[src/rtl/imm_gen_pipe.sv]
`default_nettype none
// +---------------------------------------------------------------------------+
// | imm_gen_pipe: RV immediate extraction/extension behind a valid/ready skid |
// | Revision: 1.0                                                             |
// +---------------------------------------------------------------------------+
module imm_gen_pipe #(
  parameter int XLEN = 32,
  parameter int SKID = 1
) (
  input  logic            clock,
  input  logic            reset,
  input  logic            in_valid,
  output logic            in_ready,
  input  logic [31:0]     cod,
  input  logic [3:0]      ext_sel,
  output logic            out_valid,
  input  logic            out_ready,
  output logic [XLEN-1:0] imm,
  output logic            imm_err
);

  typedef enum logic [1:0] {
    EMPTY = 2'd0,
    ONE   = 2'd1,
    TWO   = 2'd2
  } state_t;

  state_t state;
  state_t state_nxt;

  logic [31:0]     imm32;
  logic            sign_ext;
  logic [63:0]     imm64;
  logic [XLEN-1:0] new_imm;
  logic            new_err;

  logic [XLEN-1:0] slot0_imm;
  logic            slot0_err;
  logic [XLEN-1:0] slot1_imm;
  logic            slot1_err;

  logic push;
  logic pop;

  // Every format is first formed at 32 bits, then widened uniformly to XLEN.
  always_comb begin
    imm32    = 32'd0;
    sign_ext = 1'b0;
    new_err  = 1'b0;
    case (ext_sel)
      4'd0: begin imm32 = {{20{cod[31]}}, cod[31:20]};                              sign_ext = 1'b1; end
      4'd1: begin imm32 = {{20{cod[31]}}, cod[31:25], cod[11:7]};                   sign_ext = 1'b1; end
      4'd2: begin imm32 = {{19{cod[31]}}, cod[31], cod[7], cod[30:25], cod[11:8], 1'b0}; sign_ext = 1'b1; end
      4'd3: begin imm32 = {cod[31:12], 12'b0};                                       sign_ext = 1'b1; end
      4'd4: begin imm32 = {{11{cod[31]}}, cod[31], cod[19:12], cod[20], cod[30:21], 1'b0}; sign_ext = 1'b1; end
      4'd5: imm32 = (XLEN == 64) ? {26'd0, cod[25:20]} : {27'd0, cod[24:20]};
      4'd6: imm32 = {27'd0, cod[19:15]};
      default: new_err = 1'b1;
    endcase
  end

  assign imm64   = {{32{sign_ext & imm32[31]}}, imm32};
  assign new_imm = imm64[XLEN-1:0];

  generate
    if (SKID != 0) begin : g_skid
      assign in_ready = (state != TWO);
    end else begin : g_single
      assign in_ready = (state == EMPTY) || out_ready;
    end
  endgenerate

  assign out_valid = (state != EMPTY);
  assign push      = in_valid && in_ready;
  assign pop       = out_valid && out_ready;
  assign imm       = slot0_imm;
  assign imm_err   = slot0_err;

  always_ff @(posedge clock or posedge reset) begin
    if (reset) state <= EMPTY;
    else       state <= state_nxt;
  end

  always_comb begin
    state_nxt = state;
    case (state)
      EMPTY: if (push) state_nxt = ONE;
      ONE: begin
        if (push && !pop)      state_nxt = (SKID != 0) ? TWO : ONE;
        else if (!push && pop) state_nxt = EMPTY;
      end
      TWO:     if (pop) state_nxt = ONE;
      default: state_nxt = EMPTY;
    endcase
  end

  // slot0 is always the head; slot1 only ever holds the word behind it.
  always_ff @(posedge clock or posedge reset) begin
    if (reset) begin
      slot0_imm <= '0;
      slot0_err <= 1'b0;
      slot1_imm <= '0;
      slot1_err <= 1'b0;
    end else begin
      case (state)
        EMPTY: begin
          if (push) begin
            slot0_imm <= new_imm;
            slot0_err <= new_err;
          end
        end
        ONE: begin
          if (push && pop) begin
            slot0_imm <= new_imm;
            slot0_err <= new_err;
          end else if (push) begin
            slot1_imm <= new_imm;
            slot1_err <= new_err;
          end
        end
        TWO: begin
          if (pop) begin
            slot0_imm <= slot1_imm;
            slot0_err <= slot1_err;
          end
        end
        default: ;
      endcase
    end
  end

endmodule
`default_nettype wire

[config.mk]
export PLATFORM = asap7
export DESIGN_NAME = imm_gen_pipe
export DESIGN_NICKNAME = d
export VERILOG_FILES = /design/src/rtl/imm_gen_pipe.sv
export SDC_FILE = /design/constraint.sdc
export NUM_CORES = 1
export LEC_CHECK = 0
export BUFFER_PORTS_ARGS = -buffer_cell BUFx2_ASAP7_75t_R
export CORE_AREA = 1 1 13 13.2
export CORNER = BC
export DETAILED_ROUTE_END_ITERATION = 10
export DIE_AREA = 0 0 14 14.2
export GPL_TIMING_DRIVEN = 0
export PLACE_DENSITY = 0.7
export SLEW_MARGIN = 20
export SYNTH_ARGS = -nofsm -noshare
export SYNTH_HDL_FRONTEND = slang
export SYNTH_SLANG_ARGS = --single-unit
[constraint.sdc]
# times in ps, capacitances in fF
create_clock -name clock -period 270 [get_ports clock]
set_input_delay 27 -clock clock [delete_from_list [all_inputs] [get_ports clock]]
set_output_delay 27 -clock clock [all_outputs]
set_load 1 [all_outputs]
==> flow_metrics.tcl, run 1 <==
set metrics [dict create \
    grt_overflow 0 \
    cts_tree "done" \
    boundaryPins 75 \
    synth-adder-area-share 0.00233 \
    grt.total_usage 0.0777 \
    ys_top_cells_by_area "DFFASRHQNx1 (46%), OA21x2 (6.5%), INVx1 (5.0%)" \
    synthSimpleGateAreaFrac 0.153 \
    num-fill-cells 778 \
    die_height_um 14.2 \
    status "complete, no violations" \
    initial_core_util 0.397 \
    finClkSkew_ps 2.62 \
    critical_path_required_ps 243 \
    leakagePower_nw 31.5 \
    wl_per_cell_um 1.92 \
    ys_types 31 \
    rsz0062_at_grt "false" \
    yosysTopAreaCell "DFFASRHQNx1" \
    cts.path.max_buffers 2 \
    finalSetupTns_ps 0 \
    synth_xor_area_frac 0.00570 \
    hold_viol 0 \
    route.final.wire_length_mm 1.22 \
    max_cap_viol_count 0 \
    drtIter0Drc 101 \
    clk_pin_slew_ps 18 \
    tightest_slew_ps 108 \
    hp-class "input port to async pin" \
    synth_top_area_frac 0.458 \
    dieArea_um2 199 \
    vias_per_cell 6.69 \
    cts_root_buffer "BUFx4" \
    cts_num_sinks 68 \
    crit_arrival_ps 217 \
    final_nets 582 \
    htreeDepth 3 \
    synth.top_cells.by_count "DFFASRHQNx1 (68), INVx1 (65), OA21x2 (36)" \
    power_w 0.00129 \
    hpwlAfterDp_um 947 \
    vias 4247 \
    coreArea_um2 142 \
    p_per_area_nw_per_um2 18700 \
    cts_hold_buf 0 \
    grt_pass1_wl_mm 1.95 \
    grt_max_degree 32 \
    period_share 0.904 \
    postCtsSetupBuffers 0 \
    first_global_vias 3895 \
    finalSetupViolCount 0 \
    endpoint_kind "output pin" \
    ant_nets 0 \
    synth-main-ff-cell "DFFASRHQNx1" \
    clk_latency_ps 47 \
    ctsResizeCount 0 \
    firstDrtPassIters 4 \
    yosys_warnings 1 \
    slew_violations 0 \
    port_buffers 64 \
    avgSynthCellArea_um2 0.142 \
    rr_worst_depth 7 \
    synth_comb_area_leader "compound AO/OA/AOI/OAI gates" \
    yosysMostFrequentCell "DFFASRHQNx1" \
    antenna_cells 0 \
    period_minus_slack_ps 244 \
    ir_drop_v 0.00449 \
    drc 0 \
    drive_above_1_share 0.366 \
    maxSlewHeadroom 0.662 \
    place_congestion 0.539 \
    worst-path-max-fanout 10 \
    synth_compound_area_frac 0.287 \
    syn_area_um2 56.3 \
    ys_seq_elements 68 \
    cts_inserted_buffers 9 \
    netlist_instances 397 \
    crit_type "flop to output pin" \
    die_w_um 14 \
    critPathLaunchType "flop" \
    max_freq_mhz 4100 \
    row_count 44 \
    syn2layout_area_growth_pct 22.3 \
    yosysSeqAreaShare 0.458 \
    synthArstFlopShare 1.00 \
]
worst max-delay path: stages (launching register included):
cell and delay, ps:
DFFASRHQNx1 44, BUFx6f 17, INVx1 17, AND2x2 26, INVx2 17, BUFx3 26, BUFx2 18
cells in the final DEF (no fill, tap or decap):
cell	instances
OA21x2	36
AOI221x1	2
AO21x2	1
XNOR2x2	1
INVx2	3
BUFx12f	2
OA211x2	15
AO221x1	19
OAI21x1	1
AND3x1	12
TIEHIx1	68
AOI211x1	1
AO22x1	9
AOI22x1	6
NOR2x1	11
BUFx4	9
OR2x2	5
MAJx2	1
DFFASRHQNx1	68
AND5x1	4
OR3x1	15
AND2x2	25
BUFx12	2
OAI22x1	11
AO21x1	20
XOR2x2	1
AOI21x1	15
INVx4	2
BUFx6f	3
NAND2x1	15
AND2x4	2
INVx1	64
BUFx2	81
INVx3	3
AND4x1	6
BUFx3	8
where the power goes:
group / internal (W) / leakage [nW] / switching [W]
sequential: 0.000474 / 7.63 / 0.0000671
combinational: 0.000234 / 22.4 / 0.000227
clock: 0.000139 / 1.42 / 0.000145
logic make-up (layout without fill, tap and decap cells):
family,Yosys count,count (layout)
simple gates,95,95
flops,68,68
xor+xnor,2,2
other cells,1,68
compound gates,136,136
buf+inv,94,177
fa+ha+maj,1,1
metrics by stage:
step                hold slack (ps)  std cells  utilization  instance area (um2)  setup WS, ps
floorplan                      36.5        464            -                 59.3          84.6
global placement               37.5        616        0.469                 66.5          73.0
detailed placement             37.7        618        0.473                 67.0          71.1
CTS                         0.00951        634        0.485                 68.8          27.2
global route                   1.03        635        0.486                 68.9          17.6
finish                         1.41        635        0.486                 68.9          25.9
metal layers:
layer / track usage / up-vias / wire, um
M7: 0 / - / 0
M6: 0 / 0 / 0
M5: 0.0250 / 0 / 36
M4: 0.0261 / 35 / 126
M3: 0.140 / 233 / 563
M2: 0.192 / 2386 / 492
M1: - / 1593 / -
worst paths after layout:
check                                     startpoint                   endpoint  slack, ps
setup / recovery                state[1]$_DFFE_PP0P_                   in_ready         26
hold / removal                                 reset        imm[19]$_DFFE_PP0P_          1
setup reg to reg                state[1]$_DFFE_PP0P_        imm[29]$_DFFE_PP0P_         66
hold reg to reg            slot1_imm[28]$_DFFE_PP0P_  slot1_imm[28]$_DFFE_PP0P_         38
max in group asynchronous                      reset  slot1_imm[21]$_DFFE_PP0P_        192
min in group clock                        ext_sel[3]  slot1_imm[31]$_DFFE_PP0P_          6
state kept, by name (all words and copies together) (netlist names):
register   flops
imm           32
imm_err        1
slot1_imm     32
slot1_err      1
state          2
area by class of cell:
| cell class | instances | area [um2] | area share |
|---|---|---|---|
| buffer | 27 | 2.30 | 0.0334 |
| clock buffer | 11 | 1.39 | 0.0201 |
| clock inverter | 5 | 0.394 | 0.00572 |
| inverter | 67 | 2.97 | 0.0432 |
| multi-input combinational | 234 | 25.2 | 0.366 |
| sequential | 68 | 25.8 | 0.374 |
| tap | 88 | 2.57 | 0.0373 |
| tie | 68 | 2.97 | 0.0432 |
| timing repair buffer | 67 | 5.26 | 0.0764 |
Power figures use the tool's default switching activity.
==> inputs of run 2 (changes only) <==
==> constraint.sdc (replaced) <==
# times in ps, capacitances in fF
create_clock -name clock -period 270 [get_ports clock]
set_input_delay 13.5 -clock clock [delete_from_list [all_inputs] [get_ports clock]]
set_output_delay 13.5 -clock clock [all_outputs]
set_load 1 [all_outputs]
==> run 2 against run 1 <==
Against the previous run: core utilization up 1.2 points; global-route usage up 0.097 points; count of clock-buffer cells in the layout unchanged; clock power about the same; maximum frequency up 6.1%; first-iteration DRC count down 14%; via count up 2.1%; sequential power about the same; non-clock buffer count up 24; worst hold slack better by 0.48 ps; clock skew down 0.21 ps; sequential share of layout area down 0.93 points; largest power group unchanged.
==> flow_metrics.tcl, run 2 (synthesis gave the netlist of run 1 again) <==
set metrics [dict create \
    critPathLaunchType "flop" \
    rsz0062_at_grt "false" \
    grt_max_degree 32 \
    die_w_um 14 \
    critical_path_required_ps 257 \
    cts.path.max_buffers 2 \
    swShare 0.340 \
    drive_above_1_share 0.392 \
    hp-class "input port to flop" \
    syn2layout_area_growth_pct 25.4 \
    first_global_vias 4003 \
    vias 4337 \
    maxSlewHeadroom 0.662 \
    combPwrFrac 0.362 \
    hold_viol 0 \
    clk_latency_ps 47 \
    finalSetupTns_ps 0 \
    antenna_cells 0 \
    worst-path-max-fanout 10 \
    wl_m2_um 505 \
    fin_util 0.498 \
    ir_drop_v 0.00449 \
    ant_nets 0 \
    mostFrequentLayoutCell "BUFx2" \
    crit_arrival_ps 216 \
    max_freq_mhz 4350 \
    cts_tree "done" \
    wl_per_cell_um 1.87 \
    period_minus_slack_ps 230 \
    dieArea_um2 199 \
    clkPwrFrac 0.219 \
    final_cells 659 \
    cts_root_buffer "BUFx4" \
    cts_num_sinks 68 \
    die_height_um 14.2 \
    dp_cells 618 \
    p_per_area_nw_per_um2 18300 \
    port_buffers 64 \
    p_int_w 0.000853 \
    drc 0 \
    cts_inserted_buffers 9 \
    grt_overflow 0 \
    clk_pin_slew_ps 18 \
    tightest_slew_ps 108 \
    status "complete, no violations" \
    leakagePower_nw 32.6 \
    route.m4.wl_um 120 \
    boundaryPins 75 \
    ctsResizeCount 0 \
    finalSetupViolCount 0 \
    most-common-layout-cells "BUFx2 (105), DFFASRHQNx1 (68), TIEHIx1 (68)" \
    max_cap_viol_count 0 \
    coreArea_um2 142 \
    endpoint_kind "output pin" \
    p_sw_w 0.000440 \
    htreeDepth 3 \
    finClkSkew_ps 2.40 \
    initial_core_util 0.397 \
    grt_pass1_wl_mm 1.99 \
    firstDrtPassIters 3 \
    route.final.wire_length_mm 1.23 \
    place_congestion 0.539 \
    final_nets 606 \
    m3_length_um 570 \
    crit_type "flop to output pin" \
    grt.total_usage 0.0786 \
    row_count 44 \
    drtIter0Drc 87 \
    period_share 0.852 \
    hpwlAfterDp_um 947 \
    vias_per_cell 6.58 \
    slew_violations 0 \
    pwr-share-seq 0.418 \
]
==> run 2: critical path, stage by stage (launching register included) <==
cell         delay, ps
DFFASRHQNx1         44
BUFx6f              17
INVx1               17
AND2x2              26
INVx2               17
BUFx3               26
BUFx2               18
==> run 2: worst paths after layout <==
check                                                 end  slack, ps  cells after the start                      start
worst max-delay path                             in_ready         40                      6       state[1]$_DFFE_PP0P_
worst min-delay path            slot1_imm[17]$_DFFE_PP0P_          2                      3                    cod[17]
worst max register to register        imm[29]$_DFFE_PP0P_         67                      7       state[1]$_DFFE_PP0P_
worst min register to register  slot1_imm[28]$_DFFE_PP0P_         38                      1  slot1_imm[28]$_DFFE_PP0P_
max in group asynchronous       slot1_imm[21]$_DFFE_PP0P_        180                      6                      reset
min in group asynchronous             imm[19]$_DFFE_PP0P_         11                      4                      reset
==> run 2: metrics by stage <==
step / hold WS, ps / cell area (um2) / setup WS (ps) / total power [W]
floorplan: 24.2 / 59.3 / 84.6 / 0.000887
global placement: 37.5 / 66.5 / 73.0 / 0.00101
detailed placement: 37.7 / 67.0 / 71.1 / 0.00101
CTS: 0.107 / 70.5 / 40.7 / 0.00130
global route: 1.27 / 70.6 / 31.1 / 0.00134
finish: 1.89 / 70.6 / 40.0 / 0.00129
==> run 2: cell type report <==
| type | instances | area [um2] |
|---|---|---|
| inverters | 67 | 2.97 |
| multi-input cells | 234 | 25.2 |
| plain buffers | 27 | 2.30 |
| well taps | 88 | 2.57 |
| clock inverters | 5 | 0.394 |
| repair buffers | 91 | 7.01 |
| clock buffers | 11 | 1.39 |
| fillers | 772 | 71.2 |
| tie cells | 68 | 2.97 |
| flip-flops and latches | 68 | 25.8 |
==> run 2: power by group through the flow <==
stage	clock network (W)	registers [W]	logic, W
floorplan	0	0.000542	0.000345
global placement	0	0.000550	0.000456
detailed placement	0	0.000551	0.000463
CTS	0.000287	0.000542	0.000472
global route	0.000299	0.000547	0.000496
finish	0.000283	0.000541	0.000469
==> run 2: metal layers <==
layer / track usage / share of wire / vias to the layer above
M3: 0.145 / 0.46 / 250
M4: 0.0241 / 0.098 / 37
M7: 0 / 0 / -
M2: 0.194 / 0.41 / 2409
M5: 0.0233 / 0.027 / 0
M1: - / - / 1641
M6: 0 / 0 / 0
==> run 2: what timing repair did <==
| item | CTS | global route |
|---|---|---|
| hold endpoints to repair | 65 | 3 |
| hold buffers | 23 | 2 |
| setup buffers | 0 | 0 |
| setup endpoints to repair | 0 | 0 |
